`config.mk`:
```
export PLATFORM = ihp-sg13g2
export DESIGN_NAME = tspc_frame_deser
export DESIGN_NICKNAME = d
export VERILOG_FILES = /design/src/rtl/tspc_deser_pkg.sv /design/src/rtl/tspc_sync_detect.sv /design/src/rtl/tspc_frame_deser.sv
export SDC_FILE = /design/constraint.sdc
export NUM_CORES = 1
export LEC_CHECK = 0
export BUFFER_PORTS_ARGS = -buffer_cell sg13g2_buf_2
export CAP_MARGIN = 20
export CORE_UTILIZATION = 45
export CTS_BUF_LIST = sg13g2_buf_8
export CTS_CLUSTER_SIZE = 8
export DETAILED_ROUTE_END_ITERATION = 10
export PLACE_DENSITY_LB_ADDON = 0.2
export SLEW_MARGIN = 20
export SYNTH_ARGS = -nofsm -noshare
export SYNTH_HDL_FRONTEND = slang
export SYNTH_SLANG_ARGS = --single-unit
```
`constraint.sdc`:
```
create_clock -name clk_in -period 3.05 [get_ports clk_in]
set_clock_uncertainty 0.1 [all_clocks]
set_input_delay 0.305 -clock clk_in [delete_from_list [all_inputs] [get_ports clk_in]]
set_output_delay 0.305 -clock clk_in [all_outputs]
set_load 0.005 [all_outputs]
```
`src/rtl/tspc_deser_pkg.sv`:
```
// Shared definitions for the TSPC frame deserializer.
// Contents:
//   state_e          HUNT/LOCK encoding (ST_HUNT=0, ST_LOCK=1)
//   DEF_*            default parameter values
//   cnt_w()          bit-counter width, able to count to WORD_W (parity adds one bit)
package tspc_deser_pkg;

  typedef enum logic {ST_HUNT = 1'b0, ST_LOCK = 1'b1} state_e;

  localparam int         DEF_WORD_W       = 8;
  localparam int         DEF_SYNC_W       = 8;
  localparam logic [7:0] DEF_SYNC_PATTERN = 8'hA5;
  localparam int         DEF_FRAME_WORDS  = 2;

  function automatic int cnt_w(input int word_w);
    return $clog2(word_w + 1);
  endfunction

endpackage

```
`src/rtl/tspc_sync_detect.sv`:
```
// Sliding-window sync pattern detector.
// Ports:
//   clk_i, rst_i  clock / synchronous active-high reset
//   shift_i       take bit_i into the window this cycle
//   clr_i         clear the window (held while the deserializer is locked)
//   bit_i         serial input bit, newest bit enters the LSB
//   match_o       combinational: {window, bit_i} equals SYNC_PATTERN on a shift cycle
module tspc_sync_detect #(
  parameter int                SYNC_W       = 8,
  parameter logic [SYNC_W-1:0] SYNC_PATTERN = '0
) (
  input  logic clk_i,
  input  logic rst_i,
  input  logic shift_i,
  input  logic clr_i,
  input  logic bit_i,
  output logic match_o
);

  // Only the previous SYNC_W-1 bits need storing; the oldest bit of a full
  // SYNC_W window would be shifted out on the very cycle it is compared.
  logic [SYNC_W-2:0] win_q;
  logic [SYNC_W-1:0] cand;

  assign cand    = {win_q, bit_i};
  assign match_o = shift_i && (cand == SYNC_PATTERN);

  always_ff @(posedge clk_i) begin
    if (rst_i || clr_i)
      win_q <= '0;
    else if (shift_i)
      win_q <= cand[SYNC_W-2:0];
  end

endmodule

```
`src/rtl/tspc_frame_deser.sv`:
```
// Frame deserializer for the TSPC flip-flop Q stream.
// Hunts for SYNC_PATTERN, then assembles FRAME_WORDS words of WORD_W bits
// (MSB first) and presents them through a single-entry valid/ready buffer.
// Optional build macro TSPC_DESER_PARITY_EN: every word carries a trailing
// even-parity bit; bad words pulse parity_err and are not loaded.
// Ports:
//   clk_in, rst_in      clock / synchronous active-high reset
//   q_in, q_en          serial bit and its per-cycle enable
//   word_out/valid/ready  output word handshake
//   sync_lock           high while inside a frame
//   overflow            sticky, a good word was dropped on a full buffer
//   parity_err          one-cycle pulse on a parity failure
module tspc_frame_deser
  import tspc_deser_pkg::*;
#(
  parameter int                WORD_W       = DEF_WORD_W,
  parameter int                SYNC_W       = DEF_SYNC_W,
  parameter logic [SYNC_W-1:0] SYNC_PATTERN = SYNC_W'(DEF_SYNC_PATTERN),
  parameter int                FRAME_WORDS  = DEF_FRAME_WORDS
) (
  input  logic              clk_in,
  input  logic              rst_in,
  input  logic              q_in,
  input  logic              q_en,
  output logic [WORD_W-1:0] word_out,
  output logic              word_valid,
  input  logic              word_ready,
  output logic              sync_lock,
  output logic              overflow,
  output logic              parity_err
);

`ifdef TSPC_DESER_PARITY_EN
  localparam int WORD_BITS = WORD_W + 1;
`else
  localparam int WORD_BITS = WORD_W;
`endif
  localparam int CNT_W  = cnt_w(WORD_W);
  localparam int WCNT_W = (FRAME_WORDS > 1) ? $clog2(FRAME_WORDS) : 1;

  state_e              state_q, state_d;
  logic [CNT_W-1:0]    bit_cnt_q, bit_cnt_d;
  logic [WCNT_W-1:0]   word_cnt_q, word_cnt_d;
  logic [WORD_BITS-2:0] asm_q;
  logic [WORD_BITS-1:0] full_word;
  logic [WORD_W-1:0]   data_w, word_q;
  logic                valid_q, ovf_q;
  logic                sync_hit, word_done, par_ok, load_ok, can_load;

  tspc_sync_detect #(
    .SYNC_W      (SYNC_W),
    .SYNC_PATTERN(SYNC_PATTERN)
  ) u_sync (
    .clk_i  (clk_in),
    .rst_i  (rst_in),
    .shift_i(q_en && (state_q == ST_HUNT)),
    .clr_i  (state_q == ST_LOCK),
    .bit_i  (q_in),
    .match_o(sync_hit)
  );

  // Word as it stands including this cycle's bit; valid only when word_done.
  assign full_word = {asm_q, q_in};
  assign data_w    = full_word[WORD_BITS-1 -: WORD_W];
  assign word_done = (state_q == ST_LOCK) && q_en && (bit_cnt_q == CNT_W'(WORD_BITS - 1));

`ifdef TSPC_DESER_PARITY_EN
  assign par_ok = ~^full_word;
`else
  assign par_ok = 1'b1;
`endif

  assign load_ok  = word_done && par_ok;
  assign can_load = !valid_q || word_ready;  // free, or draining this cycle

  always_comb begin
    state_d    = state_q;
    bit_cnt_d  = bit_cnt_q;
    word_cnt_d = word_cnt_q;
    case (state_q)
      ST_HUNT: begin
        if (sync_hit) begin
          state_d    = ST_LOCK;
          bit_cnt_d  = '0;
          word_cnt_d = '0;
        end
      end
      ST_LOCK: begin
        if (word_done) begin
          bit_cnt_d = '0;
          if (word_cnt_q == WCNT_W'(FRAME_WORDS - 1)) begin
            state_d    = ST_HUNT;
            word_cnt_d = '0;
          end else begin
            word_cnt_d = word_cnt_q + 1'b1;
          end
        end else if (q_en) begin
          bit_cnt_d = bit_cnt_q + 1'b1;
        end
      end
      default: state_d = ST_HUNT;
    endcase
  end

  always_ff @(posedge clk_in) begin
    if (rst_in) begin
      state_q    <= ST_HUNT;
      bit_cnt_q  <= '0;
      word_cnt_q <= '0;
      asm_q      <= '0;
    end else begin
      state_q    <= state_d;
      bit_cnt_q  <= bit_cnt_d;
      word_cnt_q <= word_cnt_d;
      // Stale bits from an earlier partial word are fully shifted out
      // before the next completion, so no clear is needed on lock entry.
      if ((state_q == ST_LOCK) && q_en)
        asm_q <= full_word[WORD_BITS-2:0];
    end
  end

  always_ff @(posedge clk_in) begin
    if (rst_in) begin
      word_q  <= '0;
      valid_q <= 1'b0;
      ovf_q   <= 1'b0;
    end else begin
      if (load_ok && can_load) begin
        word_q  <= data_w;
        valid_q <= 1'b1;
      end else if (valid_q && word_ready) begin
        valid_q <= 1'b0;
      end
      if (load_ok && !can_load)
        ovf_q <= 1'b1;
    end
  end

`ifdef TSPC_DESER_PARITY_EN
  logic perr_q;
  always_ff @(posedge clk_in) begin
    if (rst_in) perr_q <= 1'b0;
    else        perr_q <= word_done && !par_ok;
  end
  assign parity_err = perr_q;
`else
  assign parity_err = 1'b0;
`endif

  assign word_out   = word_q;
  assign word_valid = valid_q;
  assign sync_lock  = (state_q == ST_LOCK);
  assign overflow   = ovf_q;

endmodule

```
==> results.tsv, run 1 <==
metric	value	unit
status	finished, final reports clean	
final_area	3077	um2
critPathBufInv	2	
placed_area	2854	um2
antenna_found_initial	0	
cts_buffers	9	
nWellTaps	0	
wl_metal4	60	um
worstSetupPathType	register to register	
post-route-period-util	0.4745	
startpoint_type	register	
ys_seq_area_frac	0.5716	
cts_tree	done	
die_width	110.6	um
dr.pass1.iters	4	
cap_violations	0	
yosysTopAreaCellShare	0.5716	
clkLatencyLatePin	0.16	ns
n_antenna_cell	0	
min_period	1.447	ns
fp-row-count	19	
rsz0062_at_grt	no	
combPwrFrac	0.018	
ys_ff_latch	30	
hold_buffers	0	
finalSetupViolCount	0	
ir_worst_vdd	1.416	mV
p_seq_frac	0.608	
routabilityCongestion	0.4537	
synthCells	152	
end_kind	register	
cts-resized-gates	0	
clkTransAtPathRegs	0.03	ns
dr.first_iter.drc_count	50	
die_h	110.6	um
cts_max_level	3	
dp_hpwl	3098	um
path_common_cell	buf_1	
viasPerCell	5.244	
layout-drive-gt1-share	0.1317	
drc_errors	0	
synth_area_leaders	dfrbpq_1 (57%), a21oi_1 (9.9%), nand2_1 (8.5%)	
synth_top_area_cell	dfrbpq_1	
portBuffers	15	
wire_per_inst	19.64	um
synth_area	2571	um2
tightest_slew	0.3319	ns
ys_types	25	
grt-ovfl-total	0	
maxSlewHeadroom	0.8676	
start_util	0.4781	
core-area	5378	um2
slowest_stage	dfrbpq_1	
syn_area_per_cell	16.91	um2
via_count	1075	
worstPathMaxFanout	8	
clock.fmax	0.6909	GHz
areaGrowthSynthToFinish	19.69	%
totalPowerFinal	0.8808	mW
dr_wl_metal3	1684	um
final.setup.tns	0	ns
cts.sinks	30	
switching_share	0.1400	
ys_warn_count	1	
fin_nets	210	
final_max_slew_viol_count	0	
max_stage_delay	0.27	ns
cts.path.max_buffers	2	
hold_violations	0	
p_switching	0.1233	mW
drv_fanout	0	
p_leak	157.3	nW
wl	4027	um
ys_top_cells_by_count	dfrbpq_1 (30), nand2_1 (30), a21oi_1 (28)	
grt_max_degree	9	
final_antenna_net_count	0	
pre_cts_ws	1.526	ns
cp_data_arrival_time	1.38	ns
layout_setup_ws	1.603	ns
p_per_area	286.2	nW/um2
wl_metal2	2282	um
pwr-share-clk	0.374	
die_area	12230	um2
postCtsSetupBuffers	0	
grt_usage	0.05212	
yosys_most_used_dff	dfrbpq_1	
hold_class	register to register	
grt_pass1_wl	6861	um
cp_top_family	simple AND/OR/NAND/NOR gates	
cp.required	2.99	ns
cts_root_buffer	buf_8	
io_pins	17	
first_global_vias	1096	
p_int	0.7574	mW
crit_chain	nand2_1, nor4_2, buf_1, buf_1, nand2b_1, a21oi_1	
## power by group through the flow
stage / combinational [mW] / clock, mW / sequential [mW]
6_report: 0.0161 / 0.329 / 0.536
3_3_place_gp: 0.0150 / 0 / 0.540
5_1_grt: 0.0186 / 0.355 / 0.535
2_1_floorplan: 0.0134 / 0 / 0.539
3_5_place_dp: 0.0154 / 0 / 0.540
4_1_cts: 0.0155 / 0.336 / 0.535
## final cells by class
class	instances	area, um2
clock buffers	9	212.3
repair buffers	23	194.1
inverters	3	16.33
flip-flops and latches	30	1470
clock inverters	2	10.89
fillers	293	2301
multi-input cells	107	948.9
tie cells	31	225.0
## metal layers
| layer | up-vias | GRT usage | part of all wire |
|---|---|---|---|
| Metal5 | - | 0 | 0 |
| Metal4 | 0 | 0 | 0.015 |
| Metal3 | 12 | 0.07482 | 0.42 |
| Metal2 | 464 | 0.1427 | 0.57 |
| Metal1 | 599 | - | - |
## final timing paths
path             start           to  slack [ns]  cells after the start
min reg2reg   overflow     overflow        0.18                      2
max          sync_lock  word_out[4]        1.60                      6
max reg2reg  sync_lock  word_out[4]        1.60                      6
min           overflow     overflow        0.18                      2
## logic make-up after synthesis
group | synth area share
muxes | 0.007057
DFF | 0.5716
AOI/OAI and AO/OA | 0.1214
other | 0.005646
and+or+nand+nor | 0.2406
buffers and inverters | 0.05363
## sequential cells by signal (all words and copies together) (netlist names)
signal / flops
word_cnt_q: 1
bit_cnt_q: 4
word_valid: 1
word_out: 8
asm_q: 7
sync_lock: 1
u_sync.win_q: 7
overflow: 1
## layout by cell type, fill, tap and decap left out
cell type | synthesis | routed
nor2b_1 | 4 | 4
nor4_2 | 1 | 1
nand3_1 | 2 | 2
mux2_1 | 1 | 1
a21oi_1 | 28 | 28
nor2_1 | 3 | 3
a21o_1 | 1 | 1
inv_1 | 3 | 5
tiehi | 1 | 30
nor3_1 | 2 | 2
or2_1 | 4 | 4
dfrbpq_1 | 30 | 30
nand2_2 | 1 | 1
o21ai_1 | 5 | 5
buf_8 | 2 | 9
nand2_1 | 30 | 30
nand2b_1 | 17 | 17
and2_1 | 4 | 4
buf_1 | 5 | 8
nand4_1 | 3 | 3
tielo | 1 | 1
or3_2 | 1 | 1
buf_2 | 1 | 15
## worst min-delay path, cell delays in order, from the launching register on
cell      delay (ns)
dfrbpq_1        0.17
a21oi_1         0.04
nor2_1          0.03
## metrics by stage
step,utilization,hold slack [ns],cells
floorplan,-,0.1693,181
global placement,0.5307,0.1763,194
detailed placement,0.5307,0.1795,194
CTS,0.5722,0.1857,205
global route,0.5722,0.1995,205
finish,0.5722,0.1815,205
(Power assumes the default switching activity.)
==> inputs of run 2 (changes only) <==
--- a/config.mk
+++ b/config.mk
@@ -5,6 +5,7 @@
 export SDC_FILE = /design/constraint.sdc
 export NUM_CORES = 1
 export LEC_CHECK = 0
+export ABC_AREA = 1
 export BUFFER_PORTS_ARGS = -buffer_cell sg13g2_buf_2
 export CAP_MARGIN = 20
 export CORE_UTILIZATION = 45
==> constraint.sdc (replaced) <==
create_clock -name clk_in -period 1.25 [get_ports clk_in]
set_clock_uncertainty 0.1 [all_clocks]
set_input_delay 0.125 -clock clk_in [delete_from_list [all_inputs] [get_ports clk_in]]
set_output_delay 0.125 -clock clk_in [all_outputs]
set_load 0.005 [all_outputs]
==> run 2 against run 1 <==
Against the previous run: area after synthesis shrank 1.8%; global-route usage shrank 0.12 points; design area grew 1.7%; sequential share of layout area down 0.78 points; critical path depth did not move.
==> results.tsv, run 2 <==
metric	value	unit	change
cts.path.max_buffers	2		unchanged
first_global_vias	1170		was 1,096
synth_xor_xnor_area_share	0.005751		was 0
startpoint_type	register		unchanged
ys_ff_latch	30		unchanged
clkTransAtPathRegs	0.02	ns	was 0.03 ns
io_pins	17		unchanged
status	finished, final reports clean		unchanged
cts_max_level	3		unchanged
post-route-period-util	0.9167		was 0.4745
syn_area_per_cell	16.71	um2	was 16.91 um2
slowest_stage	dfrbpq_1		unchanged
yosys.cell_count.top_type	dfrbpq_1		
antenna_found_initial	0		unchanged
largest_reg_flops	8		unchanged
postCtsSetupBuffers	0		unchanged
grt-busiest-layer	Metal2		unchanged
rr_worst_depth	6		unchanged
r2r_end	word_out[5]		was word_out[4]
synth_top_area_cell	dfrbpq_1		unchanged
end_kind	register		unchanged
wl	3951	um	was 4027 um
finalSetupViolCount	0		unchanged
dp_hpwl	2965	um	was 3098 um
die_h	109.9	um	was 110.6 um
hold_violations	0		unchanged
worstPathMaxFanout	5		was 8
hold_end	bit_cnt_q[1]		was overflow
n_antenna_cell	0		unchanged
hold_class	input port to register		was register to register
clkLatencyLatePin	0.17	ns	was 0.16 ns
max_stage_delay	0.21	ns	was 0.27 ns
die_width	109.9	um	was 110.6 um
placed_area	2899	um2	was 2854 um2
core-area	5343	um2	was 5378 um2
grt-ovfl-total	0		unchanged
worstSetupPathType	register to register		unchanged
yosys.area_share.simple	0.2308		was 0.2406
fill_cells	290		was 293
cts.sinks	30		unchanged
via_count	1078		was 1,075
final.setup.tns	0	ns	unchanged
drv_fanout	0		unchanged
fp-row-count	19		unchanged
portBuffers	15		unchanged
grt_pass1_wl	6573	um	was 6861 um
ys_top_cells_by_count	dfrbpq_1 (30), nor2_1 (24), a21oi_1 (20)		was dfrbpq_1 (30), nand2_1 (30), a21oi_1 (28)
synth_area	2524	um2	was 2571 um2
dr.first_iter.drc_count	60		was 50
cts_tree	done		unchanged
cp.required	1.19	ns	was 2.99 ns
maxSlewHeadroom	0.8846		was 0.8676
multi_input_area	909.0	um2	was 948.9 um2
ir_worst_vdd	4.841	mV	was 1.416 mV
final_antenna_net_count	0		unchanged
use_metal3	0.07367		was 0.07482
register_area	1470	um2	unchanged
layout-drive-gt1-share	0.2000		was 0.1317
layout_common_cells	dfrbpq_1 (30), tiehi (30), nor2_1 (24)		was nand2_1 (30), dfrbpq_1 (30), tiehi (30)
synth_compound_area_frac	0.1222		was 0.1214
cts_buffers	9		unchanged
start_util	0.4723		was 0.4781
yosysTopAreaCellShare	0.5823		was 0.5716
grt_usage	0.05089		was 0.05212
ys_types	19		was 25
ys_warn_count	1		unchanged
clock.fmax	0.8727	GHz	was 0.6909 GHz
drc_errors	0		unchanged
p_leak	155.1	nW	was 157.3 nW
rsz0062_at_grt	no		unchanged
min_period	1.146	ns	was 1.447 ns
viasPerCell	5.133		was 5.244
path_common_cell	nor3_2		was buf_1
fin_nets	215		was 210
min_from	rst_in		was overflow
totalPowerFinal	2.264	mW	was 0.8808 mW
routabilityCongestion	0.4530		was 0.4537
synth_area_leaders	dfrbpq_1 (58%), a21oi_1 (7.2%), nor2_1 (6.9%)		was dfrbpq_1 (57%), a21oi_1 (9.9%), nand2_1 (8.5%)
ys_seq_area_frac	0.5823		was 0.5716
fin_cells	210		was 205
cap_violations	0		unchanged
crit_chain	nand3_1, nor3_2, nand2_2, buf_1, nor2_1, nor3_2		was nand2_1, nor4_2, buf_1, buf_1, nand2b_1, a21oi_1
grt_use_metal2	0.1387		was 0.1427
timing.rr.start	bit_cnt_q[0]		was sync_lock
dr.pass1.iters	4		unchanged
place_inst	199		was 194
die_area	12080	um2	was 12,230 um2
p_per_area	723.7	nW/um2	was 286.2 nW/um2
yosys_most_used_dff	dfrbpq_1		unchanged
cp_data_arrival_time	1.09	ns	was 1.38 ns
use_metal4	0		unchanged
nWellTaps	0		unchanged
areaGrowthSynthToFinish	23.94	%	was 19.69%
synth_comb_area_leader	simple AND/OR/NAND/NOR gates		unchanged
wire_per_inst	18.81	um	was 19.64 um
final_max_slew_viol_count	0		unchanged
grt_max_degree	9		unchanged
r2r_slack	0.10	ns	was 1.60 ns
synth_mux_area_frac	0		was 0.007057
cts_root_buffer	buf_8		unchanged
final_area	3128	um2	was 3077 um2
synthCells	151		was 152
tightest_slew	0.2894	ns	was 0.3319 ns
whs_path_depth	2		unchanged
run 2: logic make-up after synthesis:
family	Yosys count
AND/OR/NAND/NOR	63
AO/OA/AOI/OAI	34
flip-flops	30
buffers and inverters	21
other	2
XOR/XNOR	1
run 2: metrics by stage:
stage          utilization  setup slack (ns)  hold slack (ns)
5_1_grt             0.5854          0.009458          0.06891
3_3_place_gp        0.5426            0.1447           0.1799
2_1_floorplan            -            0.2317           0.1367
6_report            0.5854            0.1041          0.05792
3_5_place_dp        0.5426            0.1008           0.1838
4_1_cts             0.5844           0.09335          0.05884
run 2: how the worst max path moves through the flow:
stage	startpoint	end	slack (ns)	cells past startpoint
finish	bit_cnt_q[0]	word_out[5]	0.10	6
CTS	sync_lock	word_out[5]	0.09	6
global route	bit_cnt_q[0]	word_out[0]	0.009	6
global placement	sync_lock	word_out[0]	0.14	6
floorplan	sync_lock	word_out[1]	0.23	6
detailed placement	sync_lock	word_out[5]	0.10	6
run 2: final cells by class:
type	instances	share of cell area
clock buffers	9	0.06787
inverters	17	0.03364
clock inverters	2	0.003480
multi-input cells	98	0.2906
repair buffers	23	0.06264
tie cells	31	0.07193
flip-flops and latches	30	0.4698
run 2: critical path: cells and delay by family (launching register included):
kind          cells  cell delay, ns
buf+inv           1            0.13
simple gates      5            0.58
flops             1            0.21
run 2: routing by layer:
layer,wire [um],vias up
Metal1,-,607
Metal2,2325,450
Metal3,1563,21
Metal4,63,0
Metal5,0,-
run 2: timing repair:
item / 4_1_cts / 5_1_grt
gates resized for setup: 0 / 2
setup endpoints to repair: 0 / 2
endpoints found under the hold margin: 0 / 0
hold buffers: 0 / 0
run 2: where the power goes:
part	switching, mW	internal [mW]
sequential	0.0176	1.35
clock	0.273	0.531
combinational	0.0633	0.0302
total	0.354	1.91
==> inputs of run 3 (changes only) <==
--- a/config.mk
+++ b/config.mk
@@ -16,4 +16,5 @@
 export SLEW_MARGIN = 20
 export SYNTH_ARGS = -nofsm -noshare
 export SYNTH_HDL_FRONTEND = slang
+export SYNTH_HIERARCHICAL = 1
 export SYNTH_SLANG_ARGS = --single-unit
==> constraint.sdc (replaced) <==
create_clock -name clk_in -period 1.25 [get_ports clk_in]
set_clock_uncertainty 0.1 [all_clocks]
set_input_delay 0.125 -clock clk_in [delete_from_list [all_inputs] [get_ports clk_in]]
set_output_delay 0.125 -clock clk_in [all_outputs]
set_load 0.02 [all_outputs]
==> run 3 against run 2 <==
Against the previous run: die area increased by 2.5%; register-to-register slack got worse by 0.02 ns; clock-buffer cell count stayed put; non-clock buffer count grew 4; hold slack got worse by 0.026 ns; critical path type unchanged; largest power group unchanged.
==> results.tsv, run 3 <==
metric	value	unit	change
post-route-period-util	0.9357		was 0.9167
cp_data_arrival_time	1.11	ns	was 1.09 ns
yosys.cell_count.top_type	dfrbpq_1		unchanged
place_inst	214		was 199
via_count	1184		was 1,078
cp_top_family	simple AND/OR/NAND/NOR gates		unchanged
layout_setup_ws	0.08042	ns	was 0.1041 ns
areaGrowthSynthToFinish	24.39	%	was 23.94%
synth_area	2618	um2	was 2524 um2
wire_per_inst	17.46	um	was 18.81 um
portBuffers	15		unchanged
yosysTopAreaCellShare	0.5613		was 0.5823
cts_tree	done		unchanged
grt_pass1_wl	6897	um	was 6573 um
p_int	1.896	mW	was 1.910 mW
worstPathMaxFanout	5		unchanged
layout_common_cells	tiehi (30), dfrbpq_1 (29), nand2_1 (28)		was dfrbpq_1 (30), tiehi (30), nor2_1 (24)
synth_top_area_cell	dfrbpq_1		unchanged
ys_top_cells_by_count	dfrbpq_1 (30), nand2_1 (29), a21oi_1 (22)		was dfrbpq_1 (30), nor2_1 (24), a21oi_1 (20)
ir_worst_vdd	3.761	mV	was 4.841 mV
die_area	12380	um2	was 12,080 um2
start_util	0.4807		was 0.4723
mostFrequentLayoutCell	tiehi		
worstSetupPathType	register to register		unchanged
first_global_vias	1223		was 1,170
largest_reg_flops	8		unchanged
ys_seq_area_frac	0.5613		was 0.5823
tightest_slew	0.2409	ns	was 0.2894 ns
hold_class	input port to register		unchanged
synth_area_leaders	dfrbpq_1 (56%), nand2_1 (8.0%), a21oi_1 (7.6%)		was dfrbpq_1 (58%), a21oi_1 (7.2%), nor2_1 (6.9%)
routabilityCongestion	0.4477		was 0.4530
layout-drive-gt1-share	0.1818		was 0.2000
drv_fanout	0		unchanged
die_width	111.3	um	was 109.9 um
p_seq_frac	0.591		was 0.603
cts_max_level	3		unchanged
dp_hpwl	3187	um	was 2965 um
n_antenna_cell	0		unchanged
rsz0062_at_grt	no		unchanged
crit_chain	nor2b_2, nand2_1, nor3_1, inv_1, o21ai_1, buf_2, nand2_1, nand2_1, nand2_1, a21oi_1		was nand3_1, nor3_2, nand2_2, buf_1, nor2_1, nor3_2
slowest_stage	dfrbpq_2		was dfrbpq_1
grt_max_degree	9		unchanged
dr.first_iter.drc_count	44		was 60
synthCells	166		was 151
final_area	3257	um2	was 3128 um2
switching_share	0.1603		was 0.1564
dr.pass1.iters	4		unchanged
maxSlewHeadroom	0.9039		was 0.8846
drc_errors	0		unchanged
fin_nets	231		was 215
wl	4033	um	was 3951 um
min_period	1.170	ns	was 1.146 ns
hold_violations	0		unchanged
cts_root_buffer	buf_8		unchanged
syn_area_per_cell	15.77	um2	was 16.71 um2
p_leak	148.9	nW	was 155.1 nW
final_antenna_net_count	0		unchanged
core-area	5447	um2	was 5343 um2
fill_cells	314		was 290
pre_cts_ws	-0.01066	ns	was 0.1008 ns
p_switching	0.3619	mW	was 0.3541 mW
cts_buffers	9		unchanged
viasPerCell	5.126		was 5.133
finalSetupViolCount	0		unchanged
grt_usage	0.05070		was 0.05089
ys_ff_latch	30		unchanged
combPwrFrac	0.039		was 0.041
hold_buffers	0		unchanged
final_max_slew_viol_count	0		unchanged
end_kind	register		unchanged
fin_cells	231		was 210
grt-ovfl-total	0		unchanged
cts.path.max_buffers	2		unchanged
fp-row-count	19		unchanged
clock.fmax	0.8550	GHz	was 0.8727 GHz
clkLatencyLatePin	0.17	ns	about the same
antenna_found_initial	0		unchanged
startpoint_type	register		unchanged
path_common_cell	nand2_1		was nor3_2
ys_warn_count	4		was 1
p_per_area	693.2	nW/um2	was 723.7 nW/um2
nWellTaps	0		unchanged
cp.required	1.19	ns	about the same
ys_types	23		was 19
io_pins	17		unchanged
cts.sinks	30		unchanged
pwr-share-clk	0.370		was 0.355
clkTransAtPathRegs	0.03	ns	was 0.02 ns
status	finished, final reports clean		unchanged
placed_area	2994	um2	was 2899 um2
yosys_most_used_dff	dfrbpq_1		unchanged
die_h	111.3	um	was 109.9 um
max_stage_delay	0.19	ns	was 0.21 ns
cap_violations	0		unchanged
critPathBufInv	2		was 1
-- run 3: power groups by stage --
| stage | Combinational [mW] | Sequential [mW] | Clock (mW) |
|---|---|---|---|
| after floorplan | 0.0595 | 1.35 | 0 |
| after global placement | 0.0825 | 1.34 | 0 |
| after detailed placement | 0.0844 | 1.34 | 0 |
| after CTS | 0.0847 | 1.33 | 0.860 |
| after global routing | 0.0991 | 1.34 | 0.911 |
| final | 0.0871 | 1.33 | 0.836 |
-- run 3: stage by stage --
step	hold slack [ns]	TNS (ns)	utilization	total power, mW
6_report	0.03202	0	0.5979	2.258
5_1_grt	0.02132	0	0.5979	2.345
4_1_cts	0.02435	0	0.5956	2.278
3_5_place_dp	0.1837	-0.01066	0.5496	1.429
3_3_place_gp	0.1790	0	0.5496	1.427
2_1_floorplan	0.07768	0	-	1.406
-- run 3: timing repair --
action,4_1_cts,5_1_grt
setup buffers,0,1
setup endpoints to repair,0,11
resized for setup,0,1
-- run 3: kinds of logic after synthesis --
logic type	count (synthesis)	synth area share
buffers and inverters	26	0.06584
AOI/OAI and AO/OA	40	0.1532
other	3	0.008316
DFF	30	0.5613
and+or+nand+nor	67	0.2114
-- run 3: layout make-up --
type                    instances  area (um2)  share of cell area
clock buffers                   9       212.3             0.06518
inverters                      20       121.6             0.03733
flip-flops and latches         30        1471              0.4518
tie cells                      31       225.0             0.06908
clock inverters                 7       38.10             0.01170
multi-input cells             107       961.6              0.2953
repair buffers                 27       226.8             0.06964
-- run 3: worst paths after layout --
check                 endpoint        start  cells after the start  slack (ns)
setup / recovery  bit_cnt_q[3]    sync_lock                     10        0.08
hold / removal        overflow       rst_in                      2        0.03
setup reg to reg  bit_cnt_q[3]    sync_lock                     10        0.08
hold reg to reg    word_out[2]  word_out[2]                      2        0.19
-- run 3: metal layers --
layer   wire (um)  up-vias  part of all wire  GRT usage
Metal4         59        0             0.015          0
Metal3       1724       15              0.43    0.07802
Metal2       2249      503              0.56     0.1315
Metal1          -      666                 -          -
Metal5          0        -                 0          0
-- run 3: worst register-to-register path, stage delays in order (launching register included) --
cell and delay, ns:
dfrbpq_2 0.19, nor2b_2 0.06, nand2_1 0.09, nor3_1 0.13, inv_1 0.06, o21ai_1 0.09, buf_2 0.12, nand2_1 0.05
nand2_1 0.04, nand2_1 0.06, a21oi_1 0.06
